[src/rtl/nx_msg_decoder_pkg.sv]
// Shared types and helpers for the mesh message decoder: direction encoding, header layout, XY routing.
package nx_msg_decoder_pkg;

   typedef enum logic [1:0] {
      DIR_N = 2'd0,
      DIR_E = 2'd1,
      DIR_S = 2'd2,
      DIR_W = 2'd3
   } nx_dir_t;

   localparam int NX_STREAM_WIDTH   = 32;
   localparam int NX_ROW_WIDTH      = 4;
   localparam int NX_COL_WIDTH      = 4;
   localparam int NX_COMMAND_WIDTH  = 2;
   localparam int NX_PAYLOAD_WIDTH  = NX_STREAM_WIDTH - NX_ROW_WIDTH - NX_COL_WIDTH - NX_COMMAND_WIDTH;
   localparam int NX_ADDR_CMP_WIDTH = 16;

   // Header layout of a default-width message, MSB first.
   typedef struct packed {
      logic [NX_ROW_WIDTH-1:0]     row;
      logic [NX_COL_WIDTH-1:0]     col;
      logic [NX_COMMAND_WIDTH-1:0] command;
      logic [NX_PAYLOAD_WIDTH-1:0] payload;
   } nx_hdr_t;

   // XY routing: resolve the row first, then the column; only called for non-local targets.
   function automatic nx_dir_t nx_route(input logic [NX_ADDR_CMP_WIDTH-1:0] row,
                                        input logic [NX_ADDR_CMP_WIDTH-1:0] col,
                                        input logic [NX_ADDR_CMP_WIDTH-1:0] node_row,
                                        input logic [NX_ADDR_CMP_WIDTH-1:0] node_col);
      nx_dir_t dir;
      if (row > node_row)      dir = DIR_S;
      else if (row < node_row) dir = DIR_N;
      else if (col > node_col) dir = DIR_E;
      else                     dir = DIR_W;
      return dir;
   endfunction

   function automatic nx_dir_t nx_reverse(input logic [1:0] arrival);
      return nx_dir_t'(arrival ^ 2'd2);
   endfunction

endpackage

[src/rtl/nx_rr_arbiter.sv]
// Round-robin arbiter: one-hot grant starting the search at the pointer; pointer moves past the winner on advance.
module nx_rr_arbiter #(
   parameter int N = 4
) (
   input  logic         clk_i,
   input  logic         rst_i,
   input  logic [N-1:0] req_i,
   input  logic         advance_i,
   output logic [N-1:0] grant_o,
   output logic [1:0]   grant_idx_o
);

   logic [1:0] ptr_q, ptr_d;
   logic [2:0] cand;
   logic [2:0] next_ptr;
   logic       found;

   // NOTE: every combinational output gets a default before the loop so no latch is inferred.
   always_comb begin
      grant_o     = '0;
      grant_idx_o = '0;
      cand        = '0;
      found       = 1'b0;
      for (int k = 0; k < N; k++) begin
         cand = {1'b0, ptr_q} + 3'(k);
         if (cand >= 3'(N)) cand = cand - 3'(N);
         if (!found && req_i[cand[1:0]]) begin
            found                = 1'b1;
            grant_o[cand[1:0]]   = 1'b1;
            grant_idx_o          = cand[1:0];
         end
      end
   end

   always_comb begin
      next_ptr = {1'b0, grant_idx_o} + 3'd1;
      ptr_d    = ptr_q;
      if (advance_i) ptr_d = (next_ptr >= 3'(N)) ? 2'd0 : next_ptr[1:0];
   end

   // NOTE: state updates use non-blocking assignments; reset is synchronous.
   always_ff @(posedge clk_i) begin
      if (rst_i) ptr_q <= 2'd0;
      else       ptr_q <= ptr_d;
   end

endmodule

[src/rtl/nx_msg_mux_decoder.sv]
// Multi-channel mesh message decoder: arbitrates inbound streams, steers to local command or XY bypass.
// Optional broadcast delivery (all-ones address to both ports) enabled by defining NX_MSG_BCAST_EN.
module nx_msg_mux_decoder
   import nx_msg_decoder_pkg::*;
#(
   parameter  int STREAM_WIDTH   = 32,
   parameter  int ADDR_ROW_WIDTH = 4,
   parameter  int ADDR_COL_WIDTH = 4,
   parameter  int COMMAND_WIDTH  = 2,
   parameter  int NUM_INPUTS     = 4,
   localparam int PAYLOAD_WIDTH  = STREAM_WIDTH - ADDR_ROW_WIDTH - ADDR_COL_WIDTH - COMMAND_WIDTH
) (
   input  logic                                     clk_i,
   input  logic                                     rst_i,
   input  logic [ADDR_ROW_WIDTH-1:0]                node_row_i,
   input  logic [ADDR_COL_WIDTH-1:0]                node_col_i,
   input  logic [NUM_INPUTS-1:0][STREAM_WIDTH-1:0]  msg_data_i,
   input  logic [NUM_INPUTS-1:0]                    msg_valid_i,
   output logic [NUM_INPUTS-1:0]                    msg_ready_o,
   output logic [STREAM_WIDTH-1:0]                  bypass_data_o,
   output logic [1:0]                               bypass_dir_o,
   output logic                                     bypass_valid_o,
   input  logic                                     bypass_ready_i,
   output logic [COMMAND_WIDTH-1:0]                 cmd_op_o,
   output logic [PAYLOAD_WIDTH-1:0]                 cmd_payload_o,
   output logic [1:0]                               cmd_src_o,
   output logic                                     cmd_valid_o,
   input  logic                                     cmd_ready_i
);

   localparam int ROW_LSB = STREAM_WIDTH - ADDR_ROW_WIDTH;
   localparam int COL_LSB = ROW_LSB - ADDR_COL_WIDTH;
   localparam int OP_LSB  = COL_LSB - COMMAND_WIDTH;

   logic [NUM_INPUTS-1:0]     grant;
   logic [1:0]                grant_idx;
   logic [STREAM_WIDTH-1:0]   sel_data;
   logic [ADDR_ROW_WIDTH-1:0] sel_row;
   logic [ADDR_COL_WIDTH-1:0] sel_col;
   logic                      reg_free;
   logic                      accept;
   logic                      is_local;
   logic                      is_bcast;
   nx_dir_t                   route_dir;

   logic [STREAM_WIDTH-1:0]   data_q, data_d;
   logic [1:0]                src_q, src_d;
   nx_dir_t                   dir_q, dir_d;
   logic                      pend_cmd_q, pend_cmd_d;
   logic                      pend_byp_q, pend_byp_d;

   // Free for a new message once every pending side completes its handshake this cycle.
   assign reg_free = (!pend_cmd_q || cmd_ready_i) && (!pend_byp_q || bypass_ready_i);
   assign accept   = reg_free && (|msg_valid_i) && !rst_i;

   nx_rr_arbiter #(
      .N (NUM_INPUTS)
   ) u_arb (
      .clk_i       (clk_i),
      .rst_i       (rst_i),
      .req_i       (msg_valid_i),
      .advance_i   (accept),
      .grant_o     (grant),
      .grant_idx_o (grant_idx)
   );

   assign msg_ready_o = accept ? grant : '0;
   assign sel_data    = msg_data_i[grant_idx];
   assign sel_row     = sel_data[ROW_LSB +: ADDR_ROW_WIDTH];
   assign sel_col     = sel_data[COL_LSB +: ADDR_COL_WIDTH];
   assign is_local    = (sel_row == node_row_i) && (sel_col == node_col_i);
   assign route_dir   = nx_route(NX_ADDR_CMP_WIDTH'(sel_row), NX_ADDR_CMP_WIDTH'(sel_col),
                                 NX_ADDR_CMP_WIDTH'(node_row_i), NX_ADDR_CMP_WIDTH'(node_col_i));

`ifdef NX_MSG_BCAST_EN
   assign is_bcast = (&sel_row) && (&sel_col);
`else
   assign is_bcast = 1'b0;
`endif

   always_comb begin
      data_d     = data_q;
      src_d      = src_q;
      dir_d      = dir_q;
      pend_cmd_d = pend_cmd_q && !cmd_ready_i;
      pend_byp_d = pend_byp_q && !bypass_ready_i;
      if (accept) begin
         data_d = sel_data;
         src_d  = grant_idx;
         if (is_bcast) begin
            pend_cmd_d = 1'b1;
            pend_byp_d = 1'b1;
            dir_d      = nx_reverse(grant_idx);
         end else if (is_local) begin
            pend_cmd_d = 1'b1;
            pend_byp_d = 1'b0;
            dir_d      = DIR_N;
         end else begin
            pend_cmd_d = 1'b0;
            pend_byp_d = 1'b1;
            dir_d      = route_dir;
         end
      end
   end

   // Data fields are cleared too so every output reads zero straight out of reset.
   always_ff @(posedge clk_i) begin
      if (rst_i) begin
         data_q     <= '0;
         src_q      <= 2'd0;
         dir_q      <= DIR_N;
         pend_cmd_q <= 1'b0;
         pend_byp_q <= 1'b0;
      end else begin
         data_q     <= data_d;
         src_q      <= src_d;
         dir_q      <= dir_d;
         pend_cmd_q <= pend_cmd_d;
         pend_byp_q <= pend_byp_d;
      end
   end

   assign bypass_data_o  = data_q;
   assign bypass_dir_o   = dir_q;
   assign bypass_valid_o = pend_byp_q;
   assign cmd_op_o       = data_q[OP_LSB +: COMMAND_WIDTH];
   assign cmd_payload_o  = data_q[PAYLOAD_WIDTH-1:0];
   assign cmd_src_o      = src_q;
   assign cmd_valid_o    = pend_cmd_q;

endmodule

[config.mk]
export PLATFORM = ihp-sg13g2
export DESIGN_NAME = nx_msg_mux_decoder
export DESIGN_NICKNAME = d
export VERILOG_FILES = /design/src/rtl/nx_msg_decoder_pkg.sv /design/src/rtl/nx_rr_arbiter.sv /design/src/rtl/nx_msg_mux_decoder.sv
export SDC_FILE = /design/constraint.sdc
export NUM_CORES = 1
export LEC_CHECK = 0
export ABC_CLOCK_PERIOD_IN_PS = 2800
export BUFFER_PORTS_ARGS = -buffer_cell sg13g2_buf_2
export CELL_PAD_IN_SITES_DETAIL_PLACEMENT = 1
export CELL_PAD_IN_SITES_GLOBAL_PLACEMENT = 1
export CORE_UTILIZATION = 36
export CTS_CLUSTER_DIAMETER = 80
export DETAILED_ROUTE_END_ITERATION = 10
export PLACE_DENSITY = 0.87
export REMOVE_ABC_BUFFERS = 1
export SLEW_MARGIN = 30
export SYNTH_ARGS = -nofsm -noshare
export SYNTH_HDL_FRONTEND = slang
export SYNTH_SLANG_ARGS = --single-unit
[constraint.sdc]
create_clock -name clk_i -period 2.8 [get_ports clk_i]
set_input_delay 0.14 -clock clk_i [delete_from_list [all_inputs] [get_ports clk_i]]
set_output_delay 0.14 -clock clk_i [all_outputs]
set_load 0.01 [all_outputs]
Yosys cells after proc, flatten, opt, wreduce, memory -nomap -nowiden
Cells that the tools add are included.
W data, S select, Z words.
- register bits after elaboration: 40
- input bits: 144
- word-level logic and storage cells: 103
- $add $sub $neg: 8
- order comparisons: 17
- equal/unequal tests: 2
- mux-type cells: 43
- bitwise logic cells: 3
- reduce and logical (&&, ||, !) cells: 24
- operators by type and width (operator ; number):
    $bmux W32 S2 ; 1
    $mux W32 ; 1
    $mux W2 ; 13
    $mux W4 ; 5
    $lt A2 B3 Y1 const B ; 5
    $mux W1 ; 15
    $logic_and A1 B1 Y1 ; 13
    $ge A3 B3 Y1 const B ; 4
    $or A4 B4 Y4 ; 3
    $bmux W1 S2 ; 4
    $demux W1 S2 ; 4
    $eq A4 B4 Y1 ; 2
    $ge A2 B1 Y1 const B ; 4
    $gt A4 B4 Y1 ; 2
    $logic_not A1 Y1 ; 8
    $sub A2 B1 Y2 const B ; 4
    $add A2 B1 Y3 const B ; 2
    $add A2 B2 Y3 const B ; 2
    $lt A4 B4 Y1 ; 1
    $reduce_or A4 Y1 ; 1
    $ge A2 B3 Y1 const B ; 1
    $logic_or A1 B1 Y1 ; 2

Longest topological paths before layout
Gate-level depths: netlist (run 1).
- word-level depth: 21
- depth in mapped cells: 10

Modules after synthesis
Synthesis (run 1) repeated with hierarchy kept, for this count alone.
- cells, all modules: 327
- area, all modules: 5428.6 um^2
- by module, submodules not included (module ; instances ; cells each ; area each (um^2) ; seq. area each (um^2)):
    nx_msg_mux_decoder ; 1 ; 293 ; 5047.6 ; 1861.6
    nx_rr_arbiter ; 1 ; 34 ; 381.0 ; 98.0

Worst setup path before layout (run 1)
Ideal clock, no wire load.
- path type: register to register
- start: reg u_arb.ptr_q[1]
- end: reg pend_cmd_q (netlist: cmd_valid_o)
- library setup time: 0.128 ns
- arrival: 1.360 ns
- required time: 2.672 ns
- path slack: 1.312 ns
- cell stages (with the launch flop): 10
- path buffers: 1
- clock period less this slack: 1.488 ns
- cell sequence: dfrbpq_1 nand2_2 a221oi_1 buf_2 o21ai_1 nand4_1 and4_1 nand4_1 or3_1 o21ai_1
- longest elaborated chain between the ends: 20
- elaborated cells between the ends (all ways): 43
- ends and longest elaborated chain (what ; line ; source):
    from (decl) ; nx_rr_arbiter.sv:13 ; logic [1:0] ptr_q, ptr_d;
    from (signal assigned) ; nx_rr_arbiter.sv:44 ; else ptr_q <= ptr_d;
    branches (longest 13 deep; another with $add A2 B1 Y3) ; n/a ;
    $mux W2 (*) ; nx_rr_arbiter.sv:27 ; if (!found && req_i[cand[1:0]]) begin
    $bmux W32 S2 (*) ; nx_msg_mux_decoder.sv:68 ; assign sel_data = msg_data_i[grant_idx];
    $mux W32 (implied by the code) (*) ; nx_msg_mux_decoder.sv:68 ;
    $eq A4 B4 Y1 ; nx_msg_mux_decoder.sv:71 ; assign is_local = (sel_row == node_row_i) && (sel_col == node_col_i);
    $logic_and A1 B1 Y1 (*) ; nx_msg_mux_decoder.sv:71 ;
    $mux W1 (*) ; nx_msg_mux_decoder.sv:94 ; end else if (is_local) begin
    $mux W1 (*) ; nx_msg_mux_decoder.sv:87 ; if (accept) begin
    to (signal assigned) ; nx_msg_mux_decoder.sv:118 ; pend_cmd_q <= pend_cmd_d;
    to (decl) ; nx_msg_mux_decoder.sv:49 ; logic pend_cmd_q, pend_cmd_d;
Mark *: on every way between the ends. The select of a mux whose other input is x is not followed.
A chain may end at the register's enable or synchronous reset.

Worst setup path after layout (run 1)
Ends and elaborated chain as after synthesis.

==> results of run 1 <==
==> registers in the layout (all words and copies together) (netlist names) <==
register and cells:
u_arb.ptr_q 2, cmd_src_o 2, bypass_data_o 32, bypass_valid_o 1, cmd_valid_o 1, bypass_dir_o 2
==> stage by stage <==
stage / power, mW / setup WS [ns] / std cells / instance area [sq um]
2_1_floorplan: 1.24 / -1.85 / 315 / 5260
3_3_place_gp: 1.39 / 0.733 / 552 / 7360
3_5_place_dp: 1.41 / 0.590 / 552 / 7360
4_1_cts: 1.67 / 0.549 / 561 / 7490
5_1_grt: 1.74 / 0.400 / 561 / 7490
6_report: 1.66 / 0.571 / 561 / 7490
==> routing by layer <==
layer / vias to the layer above / share of wire / wire, um / GRT usage
Metal5: - / 0 / 0 / 0
Metal4: 0 / 0.031 / 548 / 0.00445
Metal3: 81 / 0.43 / 7420 / 0.139
Metal2: 1407 / 0.54 / 9450 / 0.240
Metal1: 1634 / - / - / -
==> cell usage in the layout (no fill, tap or decap), drive strengths merged <==
| cell | Yosys | layout |
|---|---|---|
| mux4 | 32 | 32 |
| nand3b | 7 | 7 |
| nand2b | 11 | 11 |
| a21oi | 39 | 39 |
| a21o | 1 | 1 |
| o21ai | 13 | 13 |
| nor2 | 8 | 8 |
| nor4 | 1 | 1 |
| a22oi | 3 | 3 |
| and4 | 1 | 1 |
| nand2 | 74 | 74 |
| nand4 | 11 | 11 |
| dfrbpq | 40 | 40 |
| and3 | 1 | 1 |
| nand3 | 1 | 1 |
| nor3 | 6 | 6 |
| and2 | 2 | 2 |
| or3 | 2 | 2 |
| inv | 10 | 10 |
| tiehi | 1 | 40 |
| a221oi | 2 | 2 |
| nor2b | 3 | 3 |
| xnor2 | 7 | 7 |
| buf | 45 | 246 |
==> critical path, cell delays in order, from the launching register on <==
cell and delay (ns):
dfrbpq_1 0.29, nand2_2 0.08, a221oi_1 0.38, nor2_2 0.24, buf_2 0.19, buf_1 0.20
mux4_1 0.16, a22oi_1 0.12, nand4_1 0.22, or3_1 0.18, o21ai_1 0.04
==> final timing paths <==
| check | startpoint | to | cells past startpoint |
|---|---|---|---|
| setup / recovery | u_arb.ptr_q[1] | cmd_valid_o | 10 |
| hold / removal | rst_i | cmd_src_o[0] | 2 |
| setup reg to reg | u_arb.ptr_q[1] | cmd_valid_o | 10 |
| hold reg to reg | bypass_dir_o[0] | bypass_dir_o[0] | 2 |
==> area by class of cell <==
cell class              instances  area, sq um  area share
clock buffers                   9          131      0.0174
inverters                      10         54.4     0.00727
multi-input cells             225         2960       0.395
flip-flops and latches         40         1960       0.262
tie cells                      40          290      0.0388
repair buffers                237         2100       0.280
==> power breakdown <==
part | internal [mW] | switching, mW | total [mW]
Clock | 0.118 | 0.138 | 0.257
Combinational | 0.294 | 0.242 | 0.536
Sequential | 0.842 | 0.0245 | 0.867
Total | 1.25 | 0.405 | 1.66
==> kinds of logic (layout without fill, tap and decap cells) <==
family                 Yosys count  after routing  share of synthesized area
AND/OR/NAND/NOR                128            128                      0.202
AO/OA/AOI/OAI                   58             58                      0.103
XOR/XNOR                         7              7                     0.0190
flip-flops                      40             40                      0.366
other                            1             40                    0.00136
buffers and inverters           55            256                     0.0800
multiplexers                    32             32                      0.228
==> results.toml, run 1 <==
[run_status]
status = "finished clean"

[die]
core-area_sq_mm = 0.0142
die-area_sq_mm = 0.0246
die_y_um = 157
die_width_um = 157
start_util = 0.376
io_pins = 210
n_tap_cell = 0
num_rows = 31

[clock_network]
insertion_delay_ns = 0.23
htree_levels = 3
postCtsHoldBufs = 0
cts-root-buf = "buf_4"
cts_buffer_depth = 2
cts_tree = "done"
cts.repair.resized = 0
cts_buffers = 9
clock-sinks = 40
clkSlewWorstSetupHoldPaths_ns = 0.05
cts_setup_buffers = 0

[final_layout]
fillCellCount = 1036
utilization = 0.526
num_antenna_cells = 0
final_layout_size_suffix_gt1_frac = 0.396
syn_to_final_growth_pct = 40.0
fin_nets = 707

[timing]
fin_crit_ns = 2.23
drv_fanout = 0
fin_crit_sh = 0.796
skew_ns = 0.0101
relSlewSlack = 0.829
tns_ns = 0
worst_slew_pin_slew_ns = 0.429
hold_viol_final = 0
slew_viol_final = 0
setup_viol = 0
fmax_mhz = 449
fin_hold_ws_ns = 0.0510
rsz0062_at_grt = "false"

[synthesis]
syn_area_per_cell_sq_um = 16.7
synth_top_flop_cell = "dfrbpq_1"
synth_top_area_frac = 0.366
seq_area_frac_synth = 0.366
yosys_register_bits = 40
netlist_area_sq_mm = 0.00535
synth_cells = 321
synth_top_cell_by_area = "dfrbpq_1"
synth_cell_types = 30
yosysWarnings = 1
synth_common_cells = "73 x nand2_1, 40 x dfrbpq_1, 39 x buf_1, 38 x a21oi_1, 32 x mux4_1"
synth.area.top_cells = "dfrbpq_1 37%, mux4_1 23%, nand2_1 9.9%"
yosysMostFrequentCell = "nand2_1"

[grt]
grt_use_total = 0.0927
grt_pass1_vias = 3337
grt_max_degree = 9
antenna_found_initial = 0
grt_pass1_wl_mm = 25.2
overflow = 0

[setup_path]
start_kind = "register"
crit_required_ns = 2.90
r2r_setup_slack_ns = 0.57
criticalPathCategory = "register to register"
crit_path_end_kind = "register"
crit_fanout = 8
worstPathArrival_ns = 2.33

[hold_path]
hold_path.class = "input pin to register"

[route]
route.vias.total = 3122
drc = 0
drt-vias-per-instance = 5.57
drtIter0Drc = 177
ant_nets = 0
wl_per_cell_um = 31.0
drt_pass1_iterations = 4
wirelength_mm = 17.4

[place]
globalplace.congestion = 0.600
dp_hpwl_mm = 15.1
numPortBuffers = 209

[flow_run]
drv_cap = 0

[pwr]
p_leak_nw = 404
peakVddDrop_v = 0.00267
cellPowerDensity_mw_per_mm2 = 222
Power figures use the tool's default switching activity.
==> run 2, diff against run 1 <==
--- a/config.mk
+++ b/config.mk
@@ -5,14 +5,14 @@
 export SDC_FILE = /design/constraint.sdc
 export NUM_CORES = 1
 export LEC_CHECK = 0
-export ABC_CLOCK_PERIOD_IN_PS = 2800
+export ABC_CLOCK_PERIOD_IN_PS = 2300
 export BUFFER_PORTS_ARGS = -buffer_cell sg13g2_buf_2
 export CELL_PAD_IN_SITES_DETAIL_PLACEMENT = 1
 export CELL_PAD_IN_SITES_GLOBAL_PLACEMENT = 1
-export CORE_UTILIZATION = 36
+export CORE_UTILIZATION = 34
 export CTS_CLUSTER_DIAMETER = 80
 export DETAILED_ROUTE_END_ITERATION = 10
-export PLACE_DENSITY = 0.87
+export PLACE_DENSITY = 0.82
 export REMOVE_ABC_BUFFERS = 1
 export SLEW_MARGIN = 30
 export SYNTH_ARGS = -nofsm -noshare
==> constraint.sdc (replaced) <==
create_clock -name clk_i -period 2.3 [get_ports clk_i]
set_input_delay 0.115 -clock clk_i [delete_from_list [all_inputs] [get_ports clk_i]]
set_output_delay 0.115 -clock clk_i [all_outputs]
set_load 0.01 [all_outputs]
==> results.toml, run 2 (synthesis gave the netlist of run 1 again) <==
[route]
drt_pass1_iterations = 4
drtIter0Drc = 156
top_layer = "Metal5"
wl_per_cell_um = 30.6
wl_metal3_mm = 7.48
drc = 0
wl_metal2_mm = 9.66
dr_wl_metal4_um = 108
ant_nets = 0
route.vias.total = 3087
wirelength_mm = 17.3
drt-vias-per-instance = 5.46

[clock_network]
cts_buffer_depth = 2
clock-sinks = 40
cts-root-buf = "buf_4"
cts_tree = "done"
cts_buffers = 9
cts.repair.resized = 0
postCtsHoldBufs = 0
cts_setup_buffers = 0
insertion_delay_ns = 0.23
htree_levels = 3
clkSlewWorstSetupHoldPaths_ns = 0.05

[timing]
fin_hold_ws_ns = 0.134
hold_viol_final = 0
fmax_mhz = 508
fin_crit_sh = 0.855
rsz0062_at_grt = "false"
fin_crit_ns = 1.97
relSlewSlack = 0.851
skew_ns = 0.00660
worst_slew_pin_slew_ns = 0.373
drv_fanout = 0
setup_viol = 0
slew_viol_final = 0

[setup_path]
r2r-start = "u_arb.ptr_q[0]"
start_kind = "register"
crit_path_start = "u_arb.ptr_q[0]"
r2r_end = "bypass_data_o[21]"
crit_fanout = 8
reg2reg_depth = 8
crit_required_ns = 2.18
r2r_setup_slack_ns = 0.34
worstPathArrival_ns = 1.85
criticalPathCategory = "register to output pin"
crit_path_end = "msg_ready_o[2]"
crit_path_end_kind = "output pin"

[grt]
overflow = 0
grt_use_total = 0.0886
grt_pass1_vias = 3327
grt_pass1_wl_mm = 25.5
grt_max_degree = 9
antenna_found_initial = 0

[final_layout]
final_common_cell = "buf_2"
num_antenna_cells = 0
final_cell_mix = "210 x buf_2, 73 x nand2_1, 40 x dfrbpq_1, 40 x tiehi, 38 x a21oi_1"
syn_to_final_growth_pct = 40.6
largest_reg_flops = 32
fin_nets = 711
final_area_sq_mm = 0.00752
final_layout_size_suffix_gt1_frac = 0.393

[die]
io_pins = 210
die-area_sq_mm = 0.0257
n_tap_cell = 0
num_rows = 32
die_y_um = 160
die_width_um = 160
core-area_sq_mm = 0.0151
start_util = 0.354

[pwr]
p_leak_nw = 454
cellPowerDensity_mw_per_mm2 = 270
peakVddDrop_v = 0.00489
total_power_mw = 2.03

[place]
numPortBuffers = 209
dp_hpwl_mm = 15.0
placed_area_sq_mm = 0.00739
globalplace.congestion = 0.566

[hold_path]
hold_path.class = "input pin to register"
hp-start = "cmd_ready_i"

[run_status]
status = "finished clean"

[flow_run]
drv_cap = 0
-- run 2: cell types whose count changed in the layout (fill, tap and decap cells not counted) --
cell and delta:
buf_1 +4
-- run 2: worst min path at each step --
stage	cells past startpoint	slack, ns	endpoint
final	3	0.13	cmd_valid_o
after global routing	3	0.13	cmd_valid_o
after CTS	3	0.13	cmd_valid_o
after detailed placement	2	0.29	bypass_data_o[26]
after global placement	2	0.29	bypass_data_o[26]
after floorplan	1	0.17	bypass_data_o[0]
-- run 2: final cells by class --
type	instances	area, sq um
clock buffers	9	131
fillers	1117	7580
inverters	10	54.4
multi-input cells	225	2960
flip-flops and latches	40	1960
tie cells	40	290
repair buffers	241	2130
-- run 2: worst max-delay path, cell delays in order, from the launching register on --
cell	delay, ns
dfrbpq_1	0.20
nand2b_1	0.11
a21oi_1	0.10
nor3_1	0.25
buf_1	0.36
buf_1	0.39
nor2_1	0.11
buf_2	0.11
-- run 2: power by group --
group | switching, mW | internal (mW)
logic | 0.298 | 0.360
clock network | 0.171 | 0.144
registers | 0.0283 | 1.03
total | 0.497 | 1.53
-- run 2: metal layers --
metal	global-route usage	vias up
Metal3	0.133	37
Metal4	0	4
Metal2	0.233	1404
Metal1	-	1642
Metal5	0	-
-- run 2: metrics by stage --
step / TNS (ns) / setup slack, ns / utilization / cells
finish: 0 / 0.333 / 0.498 / 565
global route: 0 / 0.161 / 0.498 / 565
CTS: 0 / 0.291 / 0.498 / 565
detailed placement: 0 / 0.314 / 0.490 / 556
global placement: 0 / 0.436 / 0.490 / 556
floorplan: -79.93 / -2.35 / - / 315
==> run 3, diff against run 2 <==
--- a/config.mk
+++ b/config.mk
@@ -6,10 +6,11 @@
 export NUM_CORES = 1
 export LEC_CHECK = 0
 export ABC_CLOCK_PERIOD_IN_PS = 2300
-export BUFFER_PORTS_ARGS = -buffer_cell sg13g2_buf_2
+export BUFFER_PORTS_ARGS = -buffer_cell sg13g2_buf_1
 export CELL_PAD_IN_SITES_DETAIL_PLACEMENT = 1
 export CELL_PAD_IN_SITES_GLOBAL_PLACEMENT = 1
 export CORE_UTILIZATION = 34
+export CTS_BUF_LIST = sg13g2_buf_16
 export CTS_CLUSTER_DIAMETER = 80
 export DETAILED_ROUTE_END_ITERATION = 10
 export PLACE_DENSITY = 0.82
==> results.toml, run 3 (synthesis gave the netlist of run 1 again) <==
[pwr]
peakVddDrop_v = 0.00569
cellPowerDensity_mw_per_mm2 = 333
p_leak_nw = 455

[clock_network]
cts-root-buf = "buf_16"
cts_buffer_depth = 2
htree_levels = 3
cts_buffers = 9
cts_setup_buffers = 0
postCtsHoldBufs = 0
cts.repair.resized = 0
cts_tree = "done"
clock-sinks = 40
insertion_delay_ns = 0.16
clkSlewWorstSetupHoldPaths_ns = 0.02

[place]
numPortBuffers = 209
preCtsSetupSlack_ns = 0.256
dp_hpwl_mm = 14.8
dp.cells = 557
globalplace.congestion = 0.571

[route]
route.vias.total = 3051
drt-vias-per-instance = 5.39
wl_per_cell_um = 30.1
drc = 0
drtIter0Drc = 144
ant_nets = 0
wirelength_mm = 17.0
drt_pass1_iterations = 4

[grt]
overflow = 0
grt_pass1_vias = 3452
grt_max_degree = 9
antenna_found_initial = 0
grt_use_total = 0.0903
grt_pass1_wl_mm = 26.0

[timing]
fin_crit_sh = 0.874
setup_viol = 0
skew_ns = 0.00376
relSlewSlack = 0.849
worst_slew_pin_slew_ns = 0.379
fmax_mhz = 498
fin_ws_ns = 0.291
drv_fanout = 0
fin_crit_ns = 2.01
rsz0062_at_grt = "false"
fin_hold_ws_ns = 0.189
slew_viol_final = 0
hold_viol_final = 0

[die]
num_rows = 32
io_pins = 210
n_tap_cell = 0
die_width_um = 160
core-area_sq_mm = 0.0151
die_y_um = 160
start_util = 0.354
die-area_sq_mm = 0.0257

[final_layout]
fin_nets = 712
final_common_cell = "buf_1"
syn_to_final_growth_pct = 38.8
final_layout_size_suffix_gt1_frac = 0.0230
fillCellCount = 1127
largest_reg_flops = 32
final_cell_mix = "241 x buf_1, 73 x nand2_1, 40 x dfrbpq_1, 40 x tiehi, 38 x a21oi_1"
fin_cells = 566
num_antenna_cells = 0

[setup_path]
crit_path_end_kind = "register"
crit_fanout = 8
start_kind = "register"
crit_required_ns = 2.32
criticalPathCategory = "register to register"
worstPathArrival_ns = 2.03

[flow_run]
drv_cap = 0

[run_status]
status = "finished clean"

[hold_path]
hold_path.class = "input pin to register"
-- run 3: cell type report --
class,instances,area (sq um),area share
clock buffers,9,408,0.0550
repair buffers,242,1760,0.237
inverters,10,54.4,0.00733
flip-flops and latches,40,1960,0.264
multi-input cells,225,2960,0.398
tie cells,40,290,0.0391
-- run 3: routing by layer --
layer   wire (um)  global-route usage
Metal3       7240               0.133
Metal5          0                   0
Metal2       9590               0.240
Metal4        220                   0
-- run 3: worst max-delay path: stages, from the launching register on --
cell and delay [ns]:
dfrbpq_1 0.18, nand2b_1 0.12, a21oi_1 0.10, nor3_1 0.32, buf_2 0.29, mux4_1 0.33, xnor2_1 0.09, nand4_1 0.20
or3_1 0.20, o21ai_1 0.05
-- run 3: final timing paths --
kind / endpoint / slack (ns) / cells past startpoint / startpoint
max reg2reg: cmd_valid_o / 0.29 / 9 / u_arb.ptr_q[0]
min reg2reg: bypass_dir_o[0] / 0.29 / 2 / bypass_dir_o[0]
max: cmd_valid_o / 0.29 / 9 / u_arb.ptr_q[0]
min: bypass_valid_o / 0.19 / 4 / bypass_ready_i
-- run 3: power by group --
| part | internal [mW] | total [mW] | switching, mW |
|---|---|---|---|
| Clock | 0.568 | 0.803 | 0.235 |
| Sequential | 1.03 | 1.06 | 0.0270 |
| Combinational | 0.315 | 0.608 | 0.293 |
-- run 3: per-stage QoR --
stage                     power (mW)   util  TNS, ns  cell area, sq um
after global placement          1.66  0.465        0              7020
after floorplan                 1.51      -   -79.93              5260
final                           2.47  0.492        0              7430
after detailed placement        1.68  0.465        0              7020
after global routing            2.58  0.492        0              7430
after CTS                       2.49  0.492        0              7430
